--- src/rtl/alu_pkg.sv ---
// Shared definitions for the ALU issue/capture stage: opcodes, flag bit positions
// and the issue FSM state encoding.
package alu_pkg;

    localparam logic [2:0] OP_ADD = 3'd0;
    localparam logic [2:0] OP_SUB = 3'd1;
    localparam logic [2:0] OP_INC = 3'd2;
    localparam logic [2:0] OP_DEC = 3'd3;
    localparam logic [2:0] OP_AND = 3'd4;
    localparam logic [2:0] OP_OR  = 3'd5;
    localparam logic [2:0] OP_XOR = 3'd6;
    localparam logic [2:0] OP_NOT = 3'd7;

    localparam int FLG_C = 3;
    localparam int FLG_Z = 2;
    localparam int FLG_V = 1;
    localparam int FLG_N = 0;

    typedef enum logic [1:0] {
        ST_IDLE = 2'd0,
        ST_EXEC = 2'd1,
        ST_HOLD = 2'd2
    } state_e;

endpackage

--- src/rtl/alu_operations.sv ---
// Combinational 8-bit ALU core. Carry and overflow are produced by ADD only;
// every other opcode reports them as 0.
module alu_operations
    import alu_pkg::*;
(
    input  logic [2:0] op,
    input  logic [7:0] a,
    input  logic [7:0] b,
    output logic [7:0] result,
    output logic [3:0] flags
);

    // Two's-complement overflow: equal operand signs, result sign differs.
    function automatic logic add_ovf(input logic signed [7:0] x,
                                     input logic signed [7:0] y,
                                     input logic signed [7:0] s);
        return (x[7] == y[7]) && (s[7] != x[7]);
    endfunction

    logic [8:0] sum9;
    logic       carry;
    logic       ovf;

    always_comb begin
        sum9   = {1'b0, a} + {1'b0, b};
        carry  = 1'b0;
        ovf    = 1'b0;
        result = '0;
        case (op)
            OP_ADD: begin
                {carry, result} = sum9;
                ovf = add_ovf(a, b, sum9[7:0]);
            end
            OP_SUB:  result = a - b;
            OP_INC:  result = a + 8'd1;
            OP_DEC:  result = a - 8'd1;
            OP_AND:  result = a & b;
            OP_OR:   result = a | b;
            OP_XOR:  result = a ^ b;
            default: result = ~a;
        endcase
        flags        = '0;
        flags[FLG_C] = carry;
        flags[FLG_Z] = (result == 8'd0);
        flags[FLG_V] = ovf;
        flags[FLG_N] = result[7];
    end

endmodule

--- src/rtl/alu_issue_ctrl.sv ---
// Issue/capture stage around alu_operations: valid/ready command intake, one-cycle
// execute, held result with flags, accumulator, sticky flags and op counter.
module alu_issue_ctrl
    import alu_pkg::*;
#(
    parameter int         CNT_W    = 16,
    parameter logic [7:0] ACC_INIT = 8'h00
) (
    input  logic             clk,
    input  logic             rst_n,
    input  logic             cmd_valid,
    output logic             cmd_ready,
    input  logic [2:0]       cmd_opcode,
    input  logic [7:0]       cmd_a,
    input  logic [7:0]       cmd_b,
    input  logic             cmd_use_acc,
    output logic             out_valid,
    input  logic             out_ready,
    output logic [7:0]       out_result,
    output logic [3:0]       out_flags,
    output logic [1:0]       sticky_flags,
    input  logic             flags_clr,
    output logic [CNT_W-1:0] op_count
);

    state_e           state_q, state_d;
    logic [2:0]       op_q, op_d;
    logic [7:0]       a_q, a_d;
    logic [7:0]       b_q, b_d;
    logic [7:0]       res_q, res_d;
    logic [3:0]       flg_q, flg_d;
    logic [7:0]       acc_q, acc_d;
    logic [1:0]       sticky_q, sticky_d;
    logic [CNT_W-1:0] cnt_q, cnt_d;
    logic [7:0]       alu_res;
    logic [3:0]       alu_flg;
    logic             accept;
    logic             deliver;

    alu_operations u_alu (
        .op     (op_q),
        .a      (a_q),
        .b      (b_q),
        .result (alu_res),
        .flags  (alu_flg)
    );

    // In HOLD a new command may enter only on the cycle the held result leaves.
    assign cmd_ready = rst_n && ((state_q == ST_IDLE) || ((state_q == ST_HOLD) && out_ready));
    assign out_valid = (state_q == ST_HOLD);
    assign accept    = cmd_valid && cmd_ready;
    assign deliver   = out_valid && out_ready;

    always_comb begin
        state_d  = state_q;
        op_d     = op_q;
        a_d      = a_q;
        b_d      = b_q;
        res_d    = res_q;
        flg_d    = flg_q;
        acc_d    = acc_q;
        cnt_d    = cnt_q;
        sticky_d = flags_clr ? 2'b00 : sticky_q;

        if (accept) begin
            op_d = cmd_opcode;
            a_d  = cmd_use_acc ? acc_q : cmd_a;
            b_d  = cmd_b;
        end

        case (state_q)
            ST_IDLE: begin
                if (accept) state_d = ST_EXEC;
            end
            ST_EXEC: begin
                res_d    = alu_res;
                flg_d    = alu_flg;
                acc_d    = alu_res;
                // A coincident clear drops history but keeps this capture's events.
                sticky_d = sticky_d | {alu_flg[FLG_C], alu_flg[FLG_V]};
                state_d  = ST_HOLD;
            end
            ST_HOLD: begin
                if (deliver) begin
                    cnt_d   = cnt_q + CNT_W'(1);
                    state_d = accept ? ST_EXEC : ST_IDLE;
                end
            end
            default: state_d = ST_IDLE;
        endcase
    end

    always_ff @(posedge clk or negedge rst_n) begin
        if (!rst_n) begin
            state_q  <= ST_IDLE;
            op_q     <= '0;
            a_q      <= '0;
            b_q      <= '0;
            res_q    <= '0;
            flg_q    <= '0;
            acc_q    <= ACC_INIT;
            sticky_q <= '0;
            cnt_q    <= '0;
        end else begin
            state_q  <= state_d;
            op_q     <= op_d;
            a_q      <= a_d;
            b_q      <= b_d;
            res_q    <= res_d;
            flg_q    <= flg_d;
            acc_q    <= acc_d;
            sticky_q <= sticky_d;
            cnt_q    <= cnt_d;
        end
    end

    assign out_result   = res_q;
    assign out_flags    = flg_q;
    assign sticky_flags = sticky_q;
    assign op_count     = cnt_q;

endmodule

--- config.mk ---
export PLATFORM = asap7
export DESIGN_NAME = alu_issue_ctrl
export DESIGN_NICKNAME = d
export VERILOG_FILES = /design/src/rtl/alu_pkg.sv /design/src/rtl/alu_operations.sv /design/src/rtl/alu_issue_ctrl.sv
export SDC_FILE = /design/constraint.sdc
export NUM_CORES = 1
export LEC_CHECK = 0
export BUFFER_PORTS_ARGS = -buffer_cell BUFx2_ASAP7_75t_R
export CAP_MARGIN = 20
export CORE_MARGIN = 3
export CORE_UTILIZATION = 50
export CORNER = TC
export CTS_BUF_LIST = BUFx4_ASAP7_75t_R BUFx8_ASAP7_75t_R
export CTS_CLUSTER_SIZE = 14
export DETAILED_ROUTE_END_ITERATION = 7
export PLACE_DENSITY = 0.72
export SLEW_MARGIN = 20
export SYNTH_ARGS = -nofsm -noshare
export SYNTH_HDL_FRONTEND = slang
export SYNTH_SLANG_ARGS = --single-unit
--- constraint.sdc ---
# times in ps, capacitances in fF
create_clock -name clk -period 674 [get_ports clk]
set_clock_uncertainty 5 [all_clocks]
set_input_delay 168.5 -clock clk [delete_from_list [all_inputs] [get_ports clk]]
set_output_delay 168.5 -clock clk [all_outputs]
set_load 10 [all_outputs]
==> impl_results.md, run 1 <==
- Outcome: completed
- Commonest cells after routing, fill and taps aside: AO21x1 (59), BUFx2 (56), INVx1 (53), DFFASRHQNx1 (50), TIEHIx1 (50)
- Post-synthesis average cell area: 0.1265 um^2
- Die H: approximately 17 um
- Internal power: roughly 280 uW
- Sw Ratio: 0.4928
- DIE WIDTH: 16.88 um
- Setup ws final: 101.1 ps
- Share of cells above drive strength 1: 0.3141
- Fmax: around 1700 MHz
- Min cycle time layout: about 570 ps
- Initial Util: 0.5178
- DRT antenna net count: 0
- Post-synth top flop: DFFASRHQNx1
- CTS H-tree depth: 2
- Final hold viol count: 0
- Placement Setup Slack: 106.7 ps
- WL final: around 1400 um
- Initial DRC count: 176
- Switch Pwr: between 200 and 300 uW
- Cell variety after synth: 35
- Diodes inserted: 0
- Setup TNS: 0 ps
- Area Growth Syn to Fin: 12.49%
- Worst Path Required: between 700 and 800 ps
- Core Util, Final: 0.5825
- VDD IR max: roughly 5.2 mV
- Critical path origin: a_q[1]
- Flop pwr share: 0.259
- RSZ-0062 raised after global routing: no
- IO buf count: 56
- Number of synthesized register bits: 50
- Global route overflow: 0
- Ports: 57
- Post-DP HPWL: between 1000 and 1500 um
- Most common cell after layout, fill and taps aside: AO21x1
- Max Cap Viol: 0
- Core Area: ~110 um^2
- Pre-antenna DRT Iters: 4
- Cell area after synthesis: 59.18 um^2
- Hold Crit Start: sticky_flags[0]
- Die area: between 200 and 300 um^2
- Synth area leader: DFFASRHQNx1
- Worst-path clk slew: between 30 and 40 ps
- Hold Path Class: reg -> reg
- Setup crit start kind: flip-flop
- # Post-CTS Setup Buffers: 0
- Final Slew Violations: 0
- PostCTS Resize Cnt: 0
- Worst-path fanout max: 6
- Num CTS Buffers: 5
- WP data arrival: around 600 ps
- Fillers: about 640
- Largest family of logic cells by synthesized area: compound AO/OA/AOI/OAI gates
- Total Power: about 550 uW
- Kind of critical path: reg -> reg
- Adder-cell share of the synthesized area: 0.04040
- Setup Viol. Count Final: 0
- Total GRT Usage: 0.05868
- Asr flop ratio synth: 1.000
- Synth top area cells: DFFASRHQNx1 (32%), AO21x1 (8.7%), AND3x1 (4.7%), XNOR2x2 (4.3%), BUFx2 (4.2%)
- CTS tree: built
- Vias in the first global route: 4200
- FF-to-FF setup slack: 101 ps
- Reg2Reg Launch Point: a_q[1]
- XOR/XNOR Fraction of Synth Area: 0.04632
- Vias per inst: approximately 7.5
- Count of mapped cells out of synthesis: 468
- Tcrit/Tclk final: 0.8500
- Simple-gate portion of the synthesized area: 0.2446
- DR vias: between 4000 and 5000
- First-pass GRT wire length: roughly 2200 um
- Power share of the combinational group: 0.656
- Share of the synthesized area in the top cell type: 0.3203
- DRC viols: 0
- YS warnings: 1
- Final Wtd Congestion: 0.5809
- Largest net degree at the start of global routing: 51
- Critical Path End Type: flip-flop
- Worst skew pair latency: between 60 and 70 ps
- Sequential share of the synthesized area: 0.3203
- Least-Margin Pin Slew: 180.9 ps
- Clk sink count: 50
- Leak pwr: about 0.043 uW
- Compound-Gate Fraction of Synth Area: 0.2656
- Hold_buf cts: 0
- Clock network power share: 0.085
- Drt wl/cell: 2.236 um
- Root Buffer: BUFx4
- Core Rows: 39
- CTS max path bufs: 2
- Relative slew slack: 0.4348
- Power per standard cell area: between 8000 and 9000 mW/mm^2
- Fin nets: just under 600
[cells in the mapped netlist, types with 12 or more instances]
cell type / count
AO21x1: 59
INVx1: 53
DFFASRHQNx1: 50
BUFx2: 34
AND3x1: 32
NOR2x1: 27
NAND2x1: 24
OA21x2: 22
AND2x2: 21
OR3x1: 17
XNOR2x2: 16
OAI21x1: 14
OA211x2: 13
MAJx2: 12
OR4x1: 12
[critical path, stage by stage (launching register included)]
cell	delay [ps]
DFFASRHQNx1	83
INVx1	44
FAx1	33
MAJx2	36
MAJx2	33
MAJx2	31
MAJx2	30
FAx1	45
INVx1	24
AND3x1	22
AO21x1	21
AO22x1	25
AO22x1	29
AOI22x1	15
OA211x2	33
AND3x1	26
AO31x2	21
[registers in the layout, indices dropped and copies added (netlist names)]
signal        count
a_q               8
acc_q             7
b_q               8
op_count         16
op_q              3
out_flags         4
state_q           2
sticky_flags      2
[per-stage QoR]
step                hold WS, ps  std cells  instance area (um^2)
floorplan                 49.92        517                 61.32
global placement          51.39        624                 65.81
detailed placement        52.08        624                 65.81
CTS                       50.90        632                 66.57
global route              52.83        632                 66.57
finish                    50.29        632                 66.57
[power by group through the flow]
stage                     clock network, uW  registers, uW  logic [uW]
final                                  46.6            142         359
after global routing                   49.9            144         374
after detailed placement                  0            144         358
after CTS                              47.3            142         359
after floorplan                           0            131         322
after global placement                    0            143         356
[area by class of cell]
class                   instances  area [um^2]  area share
multi-input cells             329        35.33      0.5307
tie cells                      50        2.187     0.03285
clock buffers                   5       0.5103    0.007665
clock inverters                 3       0.2479    0.003723
inverters                      54        2.377     0.03570
well taps                      78        2.274     0.03417
repair buffers                 63        4.695     0.07052
flip-flops and latches         50        18.95      0.2847
[per-layer routing]
metal	routed length (um)	global-route usage	up-vias
M4	200	0.02917	47
M2	487	0.1263	2575
M7	0	0	-
M6	0	0	0
M5	71	0.01989	2
M1	-	-	1744
M3	654	0.1117	341
[worst paths after layout]
path,to,cells after the start
min in group asynchronous,a_q[6],2
max in group asynchronous,a_q[1],2
max,out_flags[2],16
min reg2reg,sticky_flags[0],1
min,sticky_flags[0],1
max reg2reg,out_flags[2],16
[logic make-up (layout without fill, tap and decap cells)]
group                    count (synthesis)  count (layout)
XOR/XNOR                                17              17
buffers and inverters                   88             125
flip-flops                              50              50
AND/OR/NAND/NOR                        156             156
AO/OA/AOI/OAI                          140             140
other                                    1              50
adder cells (fa/ha/maj)                 16              16
Note: power is estimated with default switching activity, not from simulation.
==> run 2, diff against run 1 <==
--- a/config.mk
+++ b/config.mk
@@ -17,4 +17,6 @@
 export SLEW_MARGIN = 20
 export SYNTH_ARGS = -nofsm -noshare
 export SYNTH_HDL_FRONTEND = slang
+export SYNTH_HIERARCHICAL = 1
+export SYNTH_MINIMUM_KEEP_SIZE = 0
 export SYNTH_SLANG_ARGS = --single-unit
==> run 2 against run 1 <==
Against the previous run: wire length fell by 11%; hold slack improved by 0.37 ps; synthesized area is 2.9% lower; clock power rose by 5.8%; core utilization rose by 0.58 points; global-route usage shrank 0.48 points; sequential power is 11% lower; sequential cell count increased by 1; combinational power is 4% lower; total power decreased by 5.1%; sequential share of layout area grew 1.5 points; critical path depth up 1.
==> impl_results.md, run 2 <==
- DR vias: 4326 (was 4709)
- Clock network power share: 0.095 (was 0.085)
- Final Wtd Congestion: 0.5851 (was 0.5809)
- Final Slew Violations: 0 (unchanged)
- Sequential share of the synthesized area: 0.3365 (was 0.3203)
- Core Area: 109.7 um^2 (was 114.3 um^2)
- Max reg flops: 16 (unchanged)
- Synth top area cells: DFFASRHQNx1 (34%), AO21x1 (8.5%), INVx1 (6.2%), XNOR2x2 (5.0%), NOR2x1 (4.1%) (was DFFASRHQNx1 (32%), AO21x1 (8.7%), AND3x1 (4.7%), XNOR2x2 (4.3%), BUFx2 (4.2%))
- Critical Path End Type: flip-flop (unchanged)
- Sw Ratio: 0.4865 (was 0.4928)
- Commonest cells in the synthesized netlist: INVx1 (81), AO21x1 (56), DFFASRHQNx1 (51) (was AO21x1 (59), INVx1 (53), DFFASRHQNx1 (50))
- Initial DRC count: 176 (unchanged)
- Initial Util: 0.5237 (was 0.5178)
- Max Cap Viol: 0 (unchanged)
- Critical-path top delay cell: AND3x1 (was DFFASRHQNx1)
- Setup TNS: 0 ps (unchanged)
- Drt wl/cell: 2.010 um (was 2.236 um)
- Setup Viol. Count Final: 0 (unchanged)
- Tcrit/Tclk final: 0.8105 (was 0.8500)
- Power share of the combinational group: 0.662 (was 0.656)
- Switch Pwr: 252.6 uW (was 269.6 uW)
- Diodes inserted: 0 (unchanged)
- Area Growth Syn to Fin: 12.34% (was 12.49%)
- Vias in the first global route: 3868 (was 4200)
- Power per standard cell area: 8046 mW/mm^2 (was 8217 mW/mm^2)
- Worst skew pair latency: 61 ps (about the same)
- Number of synthesized register bits: 51 (was 50)
- Min cycle time layout: 546.3 ps (was 572.9 ps)
- Die H: 16.72 um (was 16.88 um)
- WP buf/inv: 4 (was 2)
- Fmax: 1831 MHz (was 1745 MHz)
- Most common cell after layout, fill and taps aside: INVx1 (was AO21x1)
- Post-synthesis average cell area: 0.1246 um^2 (was 0.1265 um^2)
- Least-Margin Pin Slew: 167.8 ps (was 180.9 ps)
- Fin nets: 575 (was 582)
- Vias per inst: 6.933 (was 7.451)
- Total GRT Usage: 0.05388 (was 0.05868)
- Post-DP HPWL: 983 um (was 1090 um)
- Leak pwr: 0.04143 uW (was 0.04343 uW)
- DRC viols: 0 (unchanged)
- Clk sink count: 51 (was 50)
- Worst-path fanout max: 10 (was 6)
- Placement Setup Slack: 132.4 ps (was 106.7 ps)
- Cell area after synthesis: 57.45 um^2 (was 59.18 um^2)
- Post-synth top flop: DFFASRHQNx1 (unchanged)
- PostCTS Resize Cnt: 0 (unchanged)
- Root Buffer: BUFx4 (unchanged)
- Share of the synthesized area in the top cell type: 0.3365 (was 0.3203)
- Family with the most delay on the worst path: compound AO/OA/AOI/OAI gates (was adder cells)
- Global route overflow: 0 (unchanged)
- Worst Path Required: 713 ps (was 714 ps)
- Relative slew slack: 0.4755 (was 0.4348)
- Die area: 279.5 um^2 (was 284.9 um^2)
- Hold Path Class: reg -> reg (unchanged)
- Share of cells above drive strength 1: 0.2828 (was 0.3141)
- Kind of critical path: reg -> reg (unchanged)
- VDD IR max: 3.280 mV (was 5.230 mV)
- DRT antenna net count: 0 (unchanged)
- Count of mapped cells out of synthesis: 461 (was 468)
- CTS H-tree depth: 2 (unchanged)
- Flop pwr share: 0.244 (was 0.259)
- Asr flop ratio synth: 1.000 (unchanged)
- Synth area leader: DFFASRHQNx1 (unchanged)
- Top-count cell post-synth: INVx1 (was AO21x1)
- Largest net degree at the start of global routing: 52 (was 51)
- Fillers: 623 (was 643)
- DIE WIDTH: 16.72 um (was 16.88 um)
- Outcome: completed (unchanged)
- Worst-path clk slew: 31 ps (about the same)
- Pre-antenna DRT Iters: 4 (unchanged)
- Num CTS Buffers: 5 (unchanged)
- YS warnings: 33 (was 1)
- IO buf count: 56 (unchanged)
- CP max stage delay: 59 ps (was 83 ps)
- RSZ-0062 raised after global routing: no (unchanged)
- CTS tree: built (unchanged)
- CP Cell Sequence: INVx1 > INVx8 > AND3x1 > AO21x1 > INVx1 > FAx1 > INVx1 > AND2x2 > AO31x2 > MAJx2 > AO22x1 > MAJx2 > XOR2x2 > AO21x1 > AO22x1 > AND4x2 > AO21x1 (was INVx1 > FAx1 > MAJx2 > MAJx2 > MAJx2 > MAJx2 > FAx1 > INVx1 > AND3x1 > AO21x1 > AO22x1 > AO22x1 > AOI22x1 > OA211x2 > AND3x1 > AO31x2)
- Final hold viol count: 0 (unchanged)
- Hold_buf cts: 0 (unchanged)
- Ports: 57 (unchanged)
- CTS max path bufs: 2 (unchanged)
- WL final: 1254 um (was 1413 um)
- Internal power: 266.6 uW (was 277.4 uW)
- Setup crit start kind: flip-flop (unchanged)
- WP data arrival: 585 ps (was 613 ps)
- Cell variety after synth: 42 (was 35)
- Setup ws final: 127.7 ps (was 101.1 ps)
- Core Rows: 38 (was 39)
- Commonest cells after routing, fill and taps aside: INVx1 (81), AO21x1 (56), BUFx2 (56), DFFASRHQNx1 (51), TIEHIx1 (51) (was AO21x1 (59), BUFx2 (56), INVx1 (53), DFFASRHQNx1 (50), TIEHIx1 (50))
- # Post-CTS Setup Buffers: 0 (unchanged)
- First-pass GRT wire length: 1991 um (was 2180 um)
run 2: path summary, 6_finish.rpt:
check / depth (start not counted) / start / slack [ps] / endpoint
max reg2reg: 17 / op_q[0] / 128 / out_flags[2]
max in group asynchronous: 2 / rst_n / 474 / op_q[2]
min reg2reg: 1 / sticky_flags[1] / 51 / sticky_flags[1]
min in group asynchronous: 2 / rst_n / 141 / sticky_flags[0]
max: 17 / op_q[0] / 128 / out_flags[2]
min: 1 / sticky_flags[1] / 51 / sticky_flags[1]
run 2: area by class of cell:
type / instances / area [um^2] / share of cell area
Tie cell: 51 / 2.231 / 0.03457
Multi-Input combinational cell: 293 / 31.41 / 0.4867
Timing Repair Buffer: 60 / 4.432 / 0.06869
Inverter: 85 / 3.907 / 0.06055
Clock buffer: 6 / 0.6124 / 0.009489
Tap cell: 76 / 2.216 / 0.03434
Clock inverter: 2 / 0.3937 / 0.006100
Sequential cell: 51 / 19.33 / 0.2996
run 2: power by group through the flow:
stage / clock [uW] / sequential [uW] / combinational, uW
2_1_floorplan: 0 / 126 / 309
3_3_place_gp: 0 / 129 / 341
3_5_place_dp: 0 / 129 / 343
4_1_cts: 49.6 / 126 / 344
5_1_grt: 52.7 / 128 / 359
6_report: 49.3 / 126 / 344
run 2: kinds of logic (layout without fill, tap and decap cells):
logic type | count (synthesis) | in the layout | synth area share
buffers and inverters | 116 | 153 | 0.1160
and+or+nand+nor | 122 | 122 | 0.1947
xor gates and xnor gates | 25 | 25 | 0.07107
DFF | 51 | 51 | 0.3365
other | 1 | 51 | 0.0007614
AOI/OAI and AO/OA | 134 | 134 | 0.2497
adders and majority gates | 12 | 12 | 0.03122
run 2: layer usage:
metal	wire length (um)	global-route usage
M2	444	0.1175
M3	609	0.1055
M4	173	0.02784
M5	27	0.01111
M6	0	0
M7	0	0
run 2: worst reg2reg max path, stage delays in order, from the launching register on:
cell and delay [ps]:
DFFASRHQNx1 59, INVx1 26, INVx8 17, AND3x1 60
AO21x1 34, INVx1 16, FAx1 34, INVx1 21
AND2x2 25, AO31x2 21, MAJx2 28, AO22x1 28
MAJx2 29, XOR2x2 36, AO21x1 18, AO22x1 26
AND4x2 33, AO21x1 18
run 2: through the flow:
step                power (uW)  instances  hold WS (ps)    util  instance area (um^2)
detailed placement       472.2        616         52.46  0.5791                 63.53
floorplan                435.3        511         49.92       -                 59.63
global placement         469.1        616         51.86  0.5791                 63.53
finish                   519.2        624         50.67  0.5883                 64.53
CTS                      520.2        624         51.25  0.5883                 64.53
global route             540.3        624         52.22  0.5883                 64.53
==> run 3, diff against run 2 <==
==> constraint.sdc (replaced) <==
# times in ps, capacitances in fF
create_clock -name clk -period 530 [get_ports clk]
set_clock_uncertainty 5 [all_clocks]
set_input_delay 132.5 -clock clk [delete_from_list [all_inputs] [get_ports clk]]
set_output_delay 132.5 -clock clk [all_outputs]
set_load 10 [all_outputs]
==> run 3 against run 2 <==
Against the previous run: sequential power rose by 28%; die area did not move; via count fell by 1.2%; first-iteration DRC count fell by 28%; hold slack barely moved; combinational power rose by 28%; wire length fell by 1.0%; final cell count rose by 0.64%; setup slack got worse by 110 ps; critical path depth did not move.
==> impl_results.md, run 3 (same netlist as run 2, synthesis figures left out) <==
- RSZ-0062 raised after global routing: no (unchanged)
- Core Area: 109.7 um^2 (unchanged)
- Clock network power share: 0.093 (was 0.095)
- Worst Path Required: 568 ps (was 713 ps)
- Hold Crit Start: out_flags[1] (was sticky_flags[1])
- WL final: 1241 um (was 1254 um)
- # Post-CTS Setup Buffers: 0 (unchanged)
- Power per standard cell area: 10200 mW/mm^2 (was 8046 mW/mm^2)
- Initial Util: 0.5237 (unchanged)
- Switch Pwr: 322.5 uW (was 252.6 uW)
- Most common cell after layout, fill and taps aside: INVx1 (unchanged)
- CTS H-tree depth: 2 (unchanged)
- Die H: 16.72 um (unchanged)
- Hold_buf cts: 0 (unchanged)
- Post-DP HPWL: 996.1 um (was 983 um)
- CTS max path bufs: 2 (unchanged)
- Sw Ratio: 0.4875 (was 0.4865)
- Fmax: 1968 MHz (was 1831 MHz)
- Relative slew slack: 0.5127 (was 0.4755)
- Final hold viol count: 0 (unchanged)
- Internal power: 339.0 uW (was 266.6 uW)
- Commonest cells after routing, fill and taps aside: INVx1 (81), AO21x1 (56), BUFx2 (56), DFFASRHQNx1 (51), TIEHIx1 (51) (unchanged)
- Root Buffer: BUFx4 (unchanged)
- Max Cap Viol: 0 (unchanged)
- Flop pwr share: 0.243 (was 0.244)
- Reg2Reg Launch Point: op_q[0] (unchanged)
- Total GRT Usage: 0.05295 (was 0.05388)
- CP max stage delay: 59 ps (about the same)
- Critical-path top delay cell: DFFASRHQNx1 (was AND3x1)
- Worst R2R Path Depth: 17 (unchanged)
- WHS Path Cells: 1 (unchanged)
- WP data arrival: 547 ps (was 585 ps)
- Num CTS Buffers: 5 (unchanged)
- Setup TNS: 0 ps (unchanged)
- DIE WIDTH: 16.72 um (unchanged)
- PostCTS Resize Cnt: 0 (unchanged)
- Fillers: 638 (was 623)
- CP Cell Sequence: INVx1 > INVx8 > AND3x1 > AO21x1 > INVx1 > FAx1 > INVx1 > AND2x2 > AO31x2 > MAJx2 > AO22x1 > MAJx2 > XOR2x2 > AO21x1 > AO22x1 > AND4x2 > AO21x1 (unchanged)
- IO buf count: 56 (unchanged)
- Final Slew Violations: 0 (unchanged)
- Core Rows: 38 (unchanged)
- Ports: 57 (unchanged)
- Initial DRC count: 127 (was 176)
- Die area: 279.5 um^2 (unchanged)
- CTS tree: built (unchanged)
- WL M3: 605 um (was 609 um)
- Area Growth Syn to Fin: 12.94% (was 12.34%)
- DR vias: 4272 (was 4326)
- DP Area: 63.88 um^2 (was 63.53 um^2)
- Worst skew pair latency: 61 ps (about the same)
- Critical Path End Type: flip-flop (unchanged)
- Min cycle time layout: 508.1 ps (was 546.3 ps)
- Finished Cell Area: 64.88 um^2 (was 64.53 um^2)
- Final Wtd Congestion: 0.5665 (was 0.5851)
- Setup crit start kind: flip-flop (unchanged)
- Worst-path fanout max: 10 (unchanged)
- Fin nets: 579 (was 575)
- M4 routed WL: 149 um (was 173 um)
- Vias in the first global route: 3930 (was 3868)
- FF-to-FF setup slack: 22 ps (was 128 ps)
- Tcrit/Tclk final: 0.9587 (was 0.8105)
- Global route overflow: 0 (unchanged)
- M2 WL: 450 um (was 444 um)
- Diodes inserted: 0 (unchanged)
- Hold Path Class: reg -> reg (unchanged)
- Share of cells above drive strength 1: 0.2880 (was 0.2828)
- Min-Delay Endpoint: out_flags[1] (was sticky_flags[1])
- DRT antenna net count: 0 (unchanged)
- Pre-antenna DRT Iters: 4 (unchanged)
- Worst-path clk slew: 31 ps (about the same)
- Max reg flops: 16 (unchanged)
- First-pass GRT wire length: 1971 um (was 1991 um)
- RR Endpoint: out_flags[2] (unchanged)
- Clk sink count: 51 (unchanged)
- Setup Viol. Count Final: 0 (unchanged)
- Least-Margin Pin Slew: 155.9 ps (was 167.8 ps)
- Power share of the combinational group: 0.665 (was 0.662)
- Leak pwr: 0.04193 uW (was 0.04143 uW)
- Largest net degree at the start of global routing: 52 (unchanged)
- Kind of critical path: reg -> reg (unchanged)
- Outcome: completed (unchanged)
- Vias per inst: 6.803 (was 6.933)
- Core Util, Final: 0.5914 (was 0.5883)
- VDD IR max: 3.843 mV (was 3.280 mV)
- Drt wl/cell: 1.976 um (was 2.010 um)
- DRC viols: 0 (unchanged)
run 3: cell types whose count changed in the layout (fill, tap and decap cells not counted), sizes merged:
cell  delta
BUF      +3
INV      +1
run 3: routing by layer:
metal	part of all wire	track usage	vias to the layer above
M3	0.49	0.1043	212
M7	0	0	-
M4	0.12	0.02604	32
M2	0.36	0.1154	2382
M1	-	-	1646
M5	0.028	0.01139	0
M6	0	0	0
run 3: worst max-delay path by stage:
stage                        from            to  cells after the start
final                     op_q[0]  out_flags[2]                     17
after global routing      op_q[0]  out_flags[2]                     17
after CTS                 op_q[0]  out_flags[2]                     17
after detailed placement  op_q[0]  out_flags[2]                     17
after global placement    op_q[0]  out_flags[2]                     17
after floorplan           op_q[0]  out_flags[2]                     19
run 3: metrics by stage:
stage / std cells / setup slack [ps] / hold slack [ps] / power, uW
after global placement: 620 / 33.92 / 51.32 / 600.0
final: 628 / 21.86 / 50.68 / 661.5
after global routing: 628 / 6.888 / 52.68 / 687.1
after detailed placement: 620 / 26.83 / 52.15 / 604.1
after floorplan: 511 / 15.68 / 49.92 / 553.6
after CTS: 628 / 23.32 / 50.92 / 663.4
run 3: worst max-delay path, delay by kind of cell (launching register included):
family	cells	cell delay (ps)
flip-flops	1	59
AO/OA/AOI/OAI	6	132
XOR/XNOR	1	36
AND/OR/NAND/NOR	3	88
buffers and inverters	4	79
adder cells (fa/ha/maj)	3	90
run 3: power by group through the flow:
stage                     combinational (uW)  sequential [uW]  clock [uW]
after floorplan                          393              161           0
after global placement                   437              163           0
after detailed placement                 440              164           0
after CTS                                441              161        61.8
after global routing                     459              162        65.3
final                                    440              161        61.3
run 3: cell type report:
cell class                      instances  area, um^2  share of cell area
Clock inverter                          3      0.4957            0.007640
Clock buffer                            5      0.5103            0.007865
Multi-Input combinational cell        293       31.41              0.4840
Tap cell                               76       2.216             0.03416
Sequential cell                        51       19.33              0.2980
Timing Repair Buffer                   64       4.782             0.07371
Tie cell                               51       2.231             0.03438
Inverter                               85       3.907             0.06022
